`src/rtl/seg_frame_decoder.sv`:
```
// seg_frame_decoder: recovers BCD digits, sign and binary magnitude from a
// digit-multiplexed 7-segment stream (low, high, sign). A value is reported
// once it has been seen in STABLE_CNT identical consecutive frames.
module seg_frame_decoder #(
  parameter int STABLE_CNT = 3
) (
  input  logic       clk,
  input  logic       reset,
  input  logic [7:0] seg_in,
  input  logic [1:0] dig_sel,
  input  logic       seg_vld,
  output logic [3:0] digit_l,
  output logic [3:0] digit_h,
  output logic [6:0] value,
  output logic       sign,
  output logic       val_valid,
  output logic       err
);

  typedef enum logic [1:0] {
    WAIT_L = 2'd0,
    WAIT_H = 2'd1,
    WAIT_S = 2'd2,
    CONV   = 2'd3
  } state_t;

  localparam logic [3:0] STABLE_TH = 4'(STABLE_CNT);

  // Returns {legal, digit} for a numeric segment pattern (dp stripped).
  function automatic logic [4:0] decode_digit(input logic [6:0] pat);
    logic [4:0] r;
    case (pat)
      7'b1111110: r = {1'b1, 4'd0};
      7'b0110000: r = {1'b1, 4'd1};
      7'b1101101: r = {1'b1, 4'd2};
      7'b1111001: r = {1'b1, 4'd3};
      7'b0110011: r = {1'b1, 4'd4};
      7'b1011011: r = {1'b1, 4'd5};
      7'b1011111: r = {1'b1, 4'd6};
      7'b1110000: r = {1'b1, 4'd7};
      7'b1111111: r = {1'b1, 4'd8};
      7'b1111011: r = {1'b1, 4'd9};
      default:    r = 5'd0;
    endcase
    return r;
  endfunction

  state_t      state_q, state_d;
  logic [3:0]  lo_q, lo_d;          // partial frame: low digit
  logic [3:0]  hi_q, hi_d;          // partial frame: high digit
  logic        neg_q, neg_d;        // partial frame: sign
  logic [8:0]  last_q, last_d;      // last complete frame {sign, h, l}
  logic [3:0]  match_cnt_q, match_cnt_d;
  logic        reported_q, reported_d;
  logic [3:0]  digit_l_q, digit_l_d;
  logic [3:0]  digit_h_q, digit_h_d;
  logic [6:0]  value_q, value_d;
  logic        sign_q, sign_d;
  logic        val_valid_q, val_valid_d;
  logic        err_q, err_d;

  logic [6:0]  pat;
  logic        l_ok, h_ok, s_ok, s_neg, blank, pat_ok, low_ok;
  logic [3:0]  l_dig;
  logic [1:0]  exp_sel;
  logic        strobe, good, relow, bad, illegal;
  logic [6:0]  mag;
  logic [8:0]  frame;

  // Classify the incoming strobe against the digit expected in this state.
  always_comb begin
    pat            = seg_in[7:1];
    {l_ok, l_dig}  = decode_digit(pat);
    blank          = (pat == 7'b0000000);
    h_ok           = l_ok | blank;
    s_neg          = (pat == 7'b0000001);
    s_ok           = s_neg | blank;
    case (dig_sel)
      2'd0:    pat_ok = l_ok;
      2'd1:    pat_ok = h_ok;
      2'd2:    pat_ok = s_ok;
      default: pat_ok = 1'b1;       // reserved select is an order fault, not a pattern fault
    endcase
    case (state_q)
      WAIT_H:  exp_sel = 2'd1;
      WAIT_S:  exp_sel = 2'd2;
      default: exp_sel = 2'd0;
    endcase
    low_ok  = (dig_sel == 2'd0) && l_ok;
    strobe  = seg_vld && (state_q != CONV);
    good    = strobe && pat_ok && (dig_sel == exp_sel);
    // A repeated low digit while waiting for the high digit simply replaces it.
    relow   = strobe && (state_q == WAIT_H) && low_ok;
    bad     = strobe && !good && !relow;
    illegal = strobe && (dig_sel != 2'd3) && !pat_ok;
  end

  // Next-state logic.
  always_comb begin
    state_d = state_q;
    case (state_q)
      CONV: state_d = WAIT_L;
      default: begin
        if (good) begin
          case (state_q)
            WAIT_L:  state_d = WAIT_H;
            WAIT_H:  state_d = WAIT_S;
            default: state_d = CONV;
          endcase
        end else if (relow || bad) begin
          state_d = low_ok ? WAIT_H : WAIT_L;
        end
      end
    endcase
  end

  // Datapath: capture digits, track frame stability, produce reports and errors.
  always_comb begin
    lo_d        = lo_q;
    hi_d        = hi_q;
    neg_d       = neg_q;
    last_d      = last_q;
    match_cnt_d = match_cnt_q;
    reported_d  = reported_q;
    digit_l_d   = digit_l_q;
    digit_h_d   = digit_h_q;
    value_d     = value_q;
    sign_d      = sign_q;
    val_valid_d = 1'b0;
    err_d       = bad;
    mag         = {hi_q, 3'b000} + {2'b00, hi_q, 1'b0} + {3'b000, lo_q};
    frame       = {neg_q, hi_q, lo_q};

    if (strobe && low_ok) lo_d = l_dig;
    if (good && (state_q == WAIT_H)) hi_d = l_dig;   // blank decodes to 0
    if (good && (state_q == WAIT_S)) neg_d = s_neg;
    if (illegal) match_cnt_d = 4'd0;

    if (state_q == CONV) begin
      if ((mag == 7'd0) && neg_q) begin
        err_d       = 1'b1;
        match_cnt_d = 4'd0;
      end else begin
        if (frame == last_q) begin
          match_cnt_d = (match_cnt_q == 4'd15) ? 4'd15 : match_cnt_q + 4'd1;
        end else begin
          last_d      = frame;
          match_cnt_d = 4'd1;
          reported_d  = 1'b0;
        end
        if ((match_cnt_d >= STABLE_TH) && !reported_d) begin
          digit_l_d   = lo_q;
          digit_h_d   = hi_q;
          value_d     = mag;
          sign_d      = neg_q;
          val_valid_d = 1'b1;
          reported_d  = 1'b1;
        end
      end
    end
  end

  // State and datapath registers with synchronous reset.
  always_ff @(posedge clk) begin
    if (reset) begin
      state_q     <= WAIT_L;
      lo_q        <= 4'd0;
      hi_q        <= 4'd0;
      neg_q       <= 1'b0;
      last_q      <= 9'd0;
      match_cnt_q <= 4'd0;
      reported_q  <= 1'b0;
      digit_l_q   <= 4'd0;
      digit_h_q   <= 4'd0;
      value_q     <= 7'd0;
      sign_q      <= 1'b0;
      val_valid_q <= 1'b0;
      err_q       <= 1'b0;
    end else begin
      state_q     <= state_d;
      lo_q        <= lo_d;
      hi_q        <= hi_d;
      neg_q       <= neg_d;
      last_q      <= last_d;
      match_cnt_q <= match_cnt_d;
      reported_q  <= reported_d;
      digit_l_q   <= digit_l_d;
      digit_h_q   <= digit_h_d;
      value_q     <= value_d;
      sign_q      <= sign_d;
      val_valid_q <= val_valid_d;
      err_q       <= err_d;
    end
  end

  assign digit_l   = digit_l_q;
  assign digit_h   = digit_h_q;
  assign value     = value_q;
  assign sign      = sign_q;
  assign val_valid = val_valid_q;
  assign err       = err_q;

endmodule

```
`config.mk`:
```
export PLATFORM = asap7
export DESIGN_NAME = seg_frame_decoder
export DESIGN_NICKNAME = d
export VERILOG_FILES = /design/src/rtl/seg_frame_decoder.sv
export SDC_FILE = /design/constraint.sdc
export NUM_CORES = 1
export LEC_CHECK = 0
export BUFFER_PORTS_ARGS = -buffer_cell BUFx3_ASAP7_75t_R
export CAP_MARGIN = 20
export CELL_PAD_IN_SITES_DETAIL_PLACEMENT = 0
export CELL_PAD_IN_SITES_GLOBAL_PLACEMENT = 2
export CORE_MARGIN = 2
export CORE_UTILIZATION = 39
export CORNER = TC
export CTS_BUF_LIST = BUFx8_ASAP7_75t_R
export DETAILED_ROUTE_END_ITERATION = 7
export HOLD_SLACK_MARGIN = 12.0
export PLACE_DENSITY = 0.87
export SYNTH_ARGS = -nofsm -noshare
export SYNTH_HDL_FRONTEND = slang
export SYNTH_SLANG_ARGS = --single-unit
```
`constraint.sdc`:
```
# times in ps, capacitances in fF
create_clock -name clk -period 589 [get_ports clk]
set_clock_uncertainty 15 [all_clocks]
set_input_delay 58.9 -clock clk [delete_from_list [all_inputs] [get_ports clk]]
set_output_delay 58.9 -clock clk [all_outputs]
set_load 1 [all_outputs]
```
After elaboration in Yosys (flattened, before gate mapping)
Index checks and enable logic that the tools add are counted.
W data, S select, Z words.

word-level totals
  bits in registers = 43
  bits in latches = 0
  RAM bits = 0
  memory bits (read-only) = 0
  output and inout bits = 18
  word-level logic and storage cells = 95
  memories kept = 0

operators by class
  add/subtract/negate cells = 3
  multipliers = 0
  div/mod/pow operators = 0
  magnitude comparators = 1
  eq/ne operators = 21
  shifts and indexed selects = 0
  multiplexer cells = 21
  bitwise gates (word level) = 5
  reduce and logical (&&, ||, !) cells = 31

operator list
  kind                   count
  $eq A7 B7 Y1 const B   8
  $pmux W5 S10           1
  $mux W4                7
  $logic_and A1 B1 Y1    15
  $eq A7 B6 Y1 const B   2
  $logic_not A7 Y1       2
  $eq A9 B9 Y1           1
  $mux W1                8
  $pmux W2 S2            2
  $add A7 B4 Y7          1
  $add A7 B5 Y7          1
  $eq A7 B1 Y1 const B   1
  $eq A2 B2 Y1 const B   3
  $reduce_and A3 Y1      2
  $add A4 B1 Y4 const B  1
  $eq A2 B1 Y1 const B   2
  $eq A4 B4 Y1 const B   1
  $ge A4 B2 Y1 const B   1
  $logic_not A1 Y1       4
  $logic_not A2 Y1       2
  $mux W2                2
  $ne A2 B2 Y1 const B   2
  $reduce_bool A2 Y1     2
  $not A1 Y1             3
  7 further kinds        8

Longest topological paths before layout
Gate-level depths: netlist of run 1.

  depth after elaboration = 12
  gate-level depth with buffers = 14
  gate-level depth less buffers = 12

Worst setup path after synthesis of run 1
OpenSTA, ideal clock, no wires.

  path kind = reg2reg
  from = reg hi_q[0]
  to = reg value_q[4], in the netlist value[4]
  setup time = 20.2 ps
  data arrival time = 447.4 ps
  slack = 106.4 ps
  cell stages (with the launch flop) = 10
  clock period less this slack = 482.6 ps
  cell sequence = DFFHQNx1 FAx1 NAND2x1 FAx1 OR4x1 OR4x1 OA211x2 NAND3x2 BUFx3 OA211x2

between the ends
  elaborated cells on any way between the ends = 16
  classes of those cells = add/sub (2); order compare (1); eq/ne (1); mux (6); bitwise (1); reduce/logical (5)

RTL lines
  what                                RTL line  text
  start, declared                     50        logic [3:0] hi_q, hi_d;
  start signal, assigned              182       hi_q <= hi_d;
  $add A7 B5 Y7 (*)                   131       mag = {hi_q, 3'b000} + {2'b00, hi_q, 1'b0} + {3'b000, lo_q};
  $add A7 B4 Y7 (*)                   131
  named net mag[4]                    67        logic [6:0] mag;
  $logic_not A7 Y1                    140       if ((mag == 7'd0) && neg_q) begin
  $logic_and A1 B1 Y1                 140
  $not A1 Y1 (no source line)         -
  $reduce_and A3 Y1 (no source line)  -
  end signal, assigned                189       value_q <= value_d;
  end, declared                       57        logic [6:0] value_q, value_d;

Mark *: on every way through the listed nets, which the timed path passes. The rest lies on a longest branch. The select of a mux whose other input is x is not followed.
A chain may end at the register's enable or synchronous reset.

Worst setup path in the final report of run 1
  from = reg hi_q[0]
  to = reg digit_l_q[3], in the netlist digit_l[3]

between the ends
  elaborated cells on any way between the ends = 16
  classes of those cells = add/sub (2); order compare (1); eq/ne (1); mux (6); bitwise (1); reduce/logical (5)

RTL lines
  what                                RTL line  text
  $add A7 B5 Y7                       131
  $add A7 B4 Y7                       131
  named net mag[4]                    67
  $logic_not A7 Y1                    140
  $logic_and A1 B1 Y1                 140
  $not A1 Y1 (no source line)         -
  $reduce_and A3 Y1 (no source line)  -
  end signal, assigned                187       digit_l_q <= digit_l_d;
  end, declared                       55        logic [3:0] digit_l_q, digit_l_d;

The timed path passes the listed nets, and every way through them passes these cells. The select of a mux whose other input is x is not followed.

==> flow_summary.toml, run 1 <==
[drt]
num_vias = 2438
ant_nets = 0
wl_per_cell_um = 1.658
drt-vias-per-instance = 6.219
drtPass1Iterations = 3
drt_iter0_markers = 55
wl_um = 650
drc = 0

[die]
die_y_um = 13.64
rows = 35
die_w_um = 13.64
io_pins = 31
initial_core_util_pct = 40.14
core_area_um2 = 90.32
die-area_um2 = 186.1

[timing]
tns_ps = 0
max_freq_mhz = 1830
slew_headroom_pct = 31.11
hold_viol_final = 0
timing.final.crit_period_ps = 546.6
grt_setup_unrepaired = "no"
slew_viol_final = 0
setup_viol = 0
period_share_pct = 92.79
worst_pin_slew_ps = 220.5

[place]
dp_cells = 384
gp_congestion = 0.5709
port_buffers = 29
hpwl_um = 501.6

[cts]
clockBufferDepth = 2
cts-hold-fix-buffers = 0
cts_resized = 0
clock-sinks = 42
tritoncts = "done"
cts_setup_buffers = 0
cts.clk_slew.worst_paths_ps = 19
cts_inserted_buffers = 5
cts-root-buf = "BUFx8"
clock_latency_ps = 49
cts_max_level = 2

[cells_and_area]
final_cells = 392
drive_gt1_share_pct = 33.85
n_antenna_cell = 0
fin_nets = 337
syn2layout_area_growth_pct = 12.31
fillCellCount = 486

[power_and_ir_drop]
power.leakage_nw = 41.19
power.net_switching_uw = 36.15
total_power_uw = 155.9
peakVddDrop_mv = 1.195
p_int_uw = 119.7
clkPwrFrac_pct = 38.0
power_density_nw_per_um2 = 3828
sw_frac_of_total_pct = 23.19
power_frac_comb_pct = 7.4
seqPwrFrac_pct = 54.6

[global_route]
grt_pass1_wl_um = 1070
grt_pass1_vias = 2235
grtUsagem3_pct = 8.121
grt_max_degree = 42
grt_use_m2_pct = 10.33
track_usage_pct = 4.367
busiest_layer = "M2"
m4_usage_pct = 1.558
grt-ovfl-total = 0

[synthesis]
synth-seq-area-share_pct = 33.78
synth_cell_types = 33
synthesis.nets = 314
syn_area_um2 = 36.26
syn_avg_cell_area_um2 = 0.1217
syn_inst = 298
synthFlopType = "DFFHQNx1"
async_flop_share_pct = 0
ys_seq_elements = 42
ys.warnings.count = 1

[critical_path]
required_ps = 616
crit_start = "hi_q[0]"
cp-start-kind = "flop"
worst-path-max-fanout = 23
r2r-start = "hi_q[0]"
end_kind = "flop"
setup.worst_path.class = "reg -> reg"
cp.arrival_ps = 574

[outcome]
status = "complete, no violations"

[job]
maxCapViolCount = 0

[min_path]
worstHoldStart = "reset"
hp-class = "in -> reg"
## worst max-delay path: stages (launching register included)
cell,delay (ps)
DFFHQNx1,83
FAx1,83
NAND2x1,29
FAx1,63
OR4x1,46
OR4x1,46
OA211x2,46
NAND3x2,23
BUFx3,48
NAND2x1,14
OA211x2,37
## per-stage QoR
step / worst slack (ps) / hold WS (ps) / utilization, % / cell area, um^2
floorplan: 106.4 / 59.05 / - / 36.26
global placement: 51.95 / 61.90 / 43.91 / 39.66
detailed placement: 51.01 / 62.18 / 43.91 / 39.66
CTS: 47.58 / 13.65 / 45.08 / 40.72
global route: 22.49 / 13.14 / 45.08 / 40.72
finish: 42.44 / 12.06 / 45.08 / 40.72
## worst paths after layout
| check | endpoint | slack [ps] | cells after the start |
|---|---|---|---|
| max | digit_l[3] | 42 | 10 |
| min reg2reg | digit_l[2] | 61 | 2 |
| max reg2reg | digit_l[3] | 42 | 10 |
| min | neg_q | 12 | 2 |
## synthesized netlist by cell type (all sizes together), types with 8 or more instances
cell,number,share of area (%)
OA211,33,11
BUF,16,4.0
AND3,8,1.9
XOR2,12,5.3
AND2,10,2.4
NAND2,21,5.1
OR3,17,4.1
AO21,14,3.4
NOR2,8,1.9
INV,60,7.2
DFFHQN,42,34
## power by group through the flow
stage                     Clock, mW  Combinational, mW  Sequential, mW
final                        0.0593             0.0115          0.0850
after global routing         0.0624             0.0123          0.0849
after CTS                    0.0603             0.0116          0.0851
after detailed placement          0             0.0116          0.0880
after global placement            0             0.0116          0.0880
after floorplan                   0            0.00935          0.0879
## per-layer routing
metal	wire [um]	vias to the layer above
M1	-	1049
M6	0	0
M7	0	-
M4	43	10
M2	303	1294
M3	288	85
M5	14	0
## cells in the final DEF (no fill, tap or decap)
cell	n
OR4x1	7
AND5x1	1
XNOR2x2	2
MAJx2	1
OR3x1	17
OA21x2	7
AO211x2	1
NAND3x2	1
AND3x1	8
NOR3x1	2
NOR2x1	8
XOR2x2	12
AO21x1	14
FAx1	3
AOI211x1	3
INVx1	60
AO22x1	2
NAND2x1	21
XNOR2x1	1
OR5x1	4
DFFHQNx1	42
AND2x2	10
INVx2	2
BUFx8	5
INVx3	1
AOI21x1	4
BUFx3	32
OR2x2	2
OA211x2	33
AO32x1	5
NAND3x1	1
AND4x1	6
OAI21x1	4
## state kept, by name, indices dropped and copies added (netlist names), 2 cells and up
name and flops:
hi_q 4, state_q 2, last_q 9, match_cnt_q 4
digit_h 4, value 6, digit_l 4, lo_q 4
## cells by family (layout without fill, tap and decap cells)
| family | Yosys count | in the layout | share of synthesized area, % |
|---|---|---|---|
| AND/OR/NAND/NOR | 88 | 88 | 23.32 |
| buffers and inverters | 76 | 100 | 11.22 |
| AO/OA/AOI/OAI | 73 | 73 | 22.96 |
| flip-flops | 42 | 42 | 33.78 |
| XOR/XNOR | 15 | 15 | 6.675 |
| adder cells (fa/ha/maj) | 4 | 4 | 2.051 |
## cell type report
type | instances | area, um^2 | share of cell area (%)
repair buffers | 32 | 2.799 | 6.874
flip-flops and latches | 42 | 12.25 | 30.08
multi-input cells | 180 | 19.95 | 48.98
clock buffers | 5 | 0.8748 | 2.148
inverters | 60 | 2.624 | 6.445
well taps | 70 | 2.041 | 5.013
clock inverters | 3 | 0.1895 | 0.4654
Note: power is estimated with default switching activity, not from simulation.
==> run 2, diff against run 1 <==
--- a/config.mk
+++ b/config.mk
@@ -16,6 +16,7 @@
 export DETAILED_ROUTE_END_ITERATION = 7
 export HOLD_SLACK_MARGIN = 12.0
 export PLACE_DENSITY = 0.87
+export REMOVE_ABC_BUFFERS = 1
 export SYNTH_ARGS = -nofsm -noshare
 export SYNTH_HDL_FRONTEND = slang
 export SYNTH_SLANG_ARGS = --single-unit
==> flow_summary.toml, run 2 (synthesized netlist as in run 1, its figures left out) <==
[place]
dp_cells = 385
port_buffers = 29
gp_congestion = 0.5618
dpl_cell_area_um2 = 39.80
place_ws_ps = 73.65
hpwl_um = 517.6

[drt]
wl_m4_um = 42
ant_nets = 0
wl_um = 672
dr_wl_m3_um = 327
drt_iter0_markers = 84
wl_per_cell_um = 1.710
num_vias = 2564
wl_m2_um = 285
drc = 0
drt-vias-per-instance = 6.524
drtPass1Iterations = 4

[global_route]
grt_max_degree = 42
grt_pass1_vias = 2343
grt-ovfl-total = 0
track_usage_pct = 4.519
grt_pass1_wl_um = 1102

[die]
rows = 35
die_w_um = 13.64
die-area_um2 = 186.1
core_area_um2 = 90.32
die_y_um = 13.64
initial_core_util_pct = 40.14
io_pins = 31

[critical_path]
crit_family = "simple AND/OR/NAND/NOR gates"
crit_end = "digit_l[0]"
setup.worst_path.class = "reg -> reg"
path_buf_inv = 1
reg2reg_to = "digit_l[0]"
cp.arrival_ps = 554
cp-start-kind = "flop"
required_ps = 618
end_kind = "flop"
critPathSlowestCell = "FAx1"
max_stage_delay_ps = 79
cp.depth = 10
reg2reg_slack_ps = 64
r2r-start = "hi_q[0]"
crit_start = "hi_q[0]"
reg2regPathDepth = 10
critical_path.cell_chain = "FAx1 > NAND2x1 > FAx1 > OR4x1 > OR4x1 > OA211x2 > NAND3x2 > BUFx6f > NAND2x1 > OA211x2"
worst-path-max-fanout = 17

[cts]
clock-sinks = 42
cts_max_level = 2
cts_resized = 0
cts-root-buf = "BUFx8"
tritoncts = "done"
cts.clk_slew.worst_paths_ps = 17
clock_latency_ps = 48
clockBufferDepth = 2
cts_setup_buffers = 0
cts-hold-fix-buffers = 0
cts_inserted_buffers = 5

[cells_and_area]
layout_commonest_cell = "INVx1"
n_antenna_cell = 0
final_cell_mix = "60 x INVx1, 42 x DFFHQNx1, 33 x OA211x2"
syn2layout_area_growth_pct = 13.07
fin_nets = 338
final_cells = 393
finish.instance_area_um2 = 41.00
largest_reg_flops = 9
drive_gt1_share_pct = 34.06
largest_register = "last_q"

[timing]
timing.final.crit_period_ps = 525.4
hold_viol_final = 0
max_freq_mhz = 1903
period_share_pct = 89.21
tns_ps = 0
setup_viol = 0
slew_headroom_pct = 29.46
hold_ws_ps = 14.78
setup_ws_ps = 63.57
grt_setup_unrepaired = "no"
slew_viol_final = 0
worst_pin_slew_ps = 225.7

[outcome]
status = "complete, no violations"

[power_and_ir_drop]
power.leakage_nw = 41.82
peakVddDrop_mv = 1.285
power_density_nw_per_um2 = 3939

[job]
maxCapViolCount = 0

[min_path]
hp-class = "in -> reg"
run 2: cell types whose count changed in the layout (fill, tap and decap cells not counted), sizes merged:
cell | previous run | this run
BUF | 37 | 39
INV | 63 | 62
run 2: cell type report:
type / count / area (um^2)
fill: 486 / 49.32
timing repair buffer: 33 / 2.945
clock buffer: 6 / 1.050
inverter: 60 / 2.624
sequential: 42 / 12.25
tap: 70 / 2.041
clock inverter: 2 / 0.1458
multi-input combinational: 180 / 19.95
run 2: how the worst min path moves through the flow:
stage / end / start / depth (start not counted)
floorplan: neg_q / reset / 1
global placement: digit_l[2] / digit_l[2] / 2
detailed placement: digit_l[2] / digit_l[2] / 2
CTS: state_q[1] / reset / 2
global route: neg_q / reset / 2
finish: state_q[1] / reset / 2
run 2: stage by stage:
stage                     total power [mW]  utilization, %
after floorplan                    0.09450               -
after detailed placement           0.09968           44.07
after global routing                0.1659           45.39
final                               0.1615           45.39
after CTS                           0.1629           45.39
after global placement             0.09963           44.07
run 2: power breakdown:
group          internal [mW]  switching (mW)  leakage, nW
sequential            0.0848        0.000234         9.19
combinational        0.00442         0.00715         31.0
clock                 0.0358          0.0290         1.59
run 2: layer usage:
layer	GRT usage, %	part of all wire (%)	vias to the layer above
M7	0	0	-
M6	0	0	0
M5	1.353	2.4	0
M4	1.234	6.3	17
M3	9.027	49	111
M2	10.28	42	1386
M1	-	-	1050
==> run 3, diff against run 2 <==
==> constraint.sdc (replaced) <==
# times in ps, capacitances in fF
create_clock -name clk -period 589 [get_ports clk]
set_clock_uncertainty 15 [all_clocks]
set_input_delay 0 -clock clk [delete_from_list [all_inputs] [get_ports clk]]
set_output_delay 0 -clock clk [all_outputs]
set_load 5 [all_outputs]
==> flow_summary.toml, run 3 (synthesized netlist as in run 1, its figures left out) <==
[outcome]
status = "complete, no violations"

[die]
die_y_um = 13.64
die_w_um = 13.64
die-area_um2 = 186.1
initial_core_util_pct = 40.14
rows = 35
core_area_um2 = 90.32
io_pins = 31

[timing]
tns_ps = 0
max_freq_mhz = 1883
worst_pin_slew_ps = 223.4
setup_viol = 0
hold_viol_final = 0
slew_headroom_pct = 30.19
period_share_pct = 90.16
grt_setup_unrepaired = "no"
slew_viol_final = 0
timing.final.crit_period_ps = 531.0

[power_and_ir_drop]
power.leakage_nw = 43.38
peakVddDrop_mv = 1.240
power_frac_comb_pct = 8.2
seqPwrFrac_pct = 51.9
p_int_uw = 126.4
clkPwrFrac_pct = 39.9
power.net_switching_uw = 37.31
sw_frac_of_total_pct = 22.78
power_density_nw_per_um2 = 3865
total_power_uw = 163.8

[cells_and_area]
multiInputGateArea_um2 = 19.95
drive_gt1_share_pct = 37.72
syn2layout_area_growth_pct = 16.85
n_antenna_cell = 0
fillCellCount = 490
register_area_um2 = 12.25
utilization_pct = 46.91
largest_register = "last_q"
fin_nets = 357
final_cell_mix = "60 x INVx1, 42 x DFFHQNx1, 33 x OA211x2"
finish.instance_area_um2 = 42.37
layout_commonest_cell = "INVx1"
largest_reg_flops = 9

[drt]
wl_um = 679
ant_nets = 0
num_vias = 2585
drt-vias-per-instance = 6.274
wl_per_cell_um = 1.648
drc = 0
drtPass1Iterations = 3
drt_iter0_markers = 42

[global_route]
track_usage_pct = 4.574
grt_pass1_vias = 2386
grt-ovfl-total = 0
grt_pass1_wl_um = 1120
grt_max_degree = 42

[job]
maxCapViolCount = 0

[critical_path]
end_kind = "flop"
reg2reg_slack_ps = 58
cp-start-kind = "flop"
worst-path-max-fanout = 18
max_stage_delay_ps = 83
path_buf_inv = 1
critical_path.cell_chain = "FAx1 > NAND2x1 > FAx1 > OR4x1 > OR4x1 > OA211x2 > NAND3x2 > BUFx6f > NAND2x1 > OA211x2"
crit_family = "simple AND/OR/NAND/NOR gates"
cp.arrival_ps = 560
setup.worst_path.class = "reg -> reg"
critPathSlowestCell = "FAx1"
required_ps = 618

[cts]
clockBufferDepth = 2
tritoncts = "done"
clock_latency_ps = 49
cts_inserted_buffers = 5
cts_resized = 0
cts-root-buf = "BUFx8"
clock-sinks = 42
cts.clk_slew.worst_paths_ps = 17
cts_max_level = 2

[place]
port_buffers = 29
dpl_cell_area_um2 = 39.72
gp_congestion = 0.5634
hpwl_um = 512.9

[min_path]
hp-class = "in -> reg"
-- run 3: routing by layer --
layer	track usage [%]	up-vias	routed length [um]
M7	0	-	0
M6	0	0	0
M5	1.375	0	16
M4	1.190	17	37
M3	9.339	77	336
M2	10.21	1402	288
M1	-	1089	-
-- run 3: layout make-up --
class	count	share of cell area, %
flip-flops and latches	42	28.91
repair buffers	52	10.19
multi-input cells	180	47.07
well taps	70	4.818
clock buffers	6	2.478
inverters	60	6.194
clock inverters	2	0.3441
-- run 3: worst paths after layout --
kind	start	to	cells after the start
max reg2reg	hi_q[0]	sign	10
min reg2reg	digit_l[2]	digit_l[2]	2
max	hi_q[0]	sign	10
min	seg_vld	state_q[1]	6
-- run 3: worst register-to-register path, stage delays in order, from the launching register on --
cell and delay, ps:
DFFHQNx1 83, FAx1 84, NAND2x1 28, FAx1 57, OR4x1 44, OR4x1 46
OA211x2 48, NAND3x2 34, BUFx6f 38, NAND2x1 15, OA211x2 35
-- run 3: what timing repair did --
action                    CTS  global route
hold buffers               20             0
hold endpoints to repair   13             0
setup buffers               0             0
-- run 3: power by group through the flow --
stage                     combinational (mW)  sequential [mW]  clock, mW
after floorplan                      0.00671           0.0880          0
after global routing                  0.0142           0.0848     0.0693
after detailed placement              0.0118           0.0880          0
final                                 0.0135           0.0850     0.0653
after global placement                0.0118           0.0880          0
after CTS                             0.0135           0.0851     0.0664
-- run 3: metrics by stage --
stage	hold slack [ps]	std cells	worst slack, ps
finish	16.46	412	57.95
global route	17.81	412	35.65
CTS	15.53	412	57.61
detailed placement	8.460	384	61.61
global placement	8.522	384	62.15
floorplan	-20.29	282	88.17
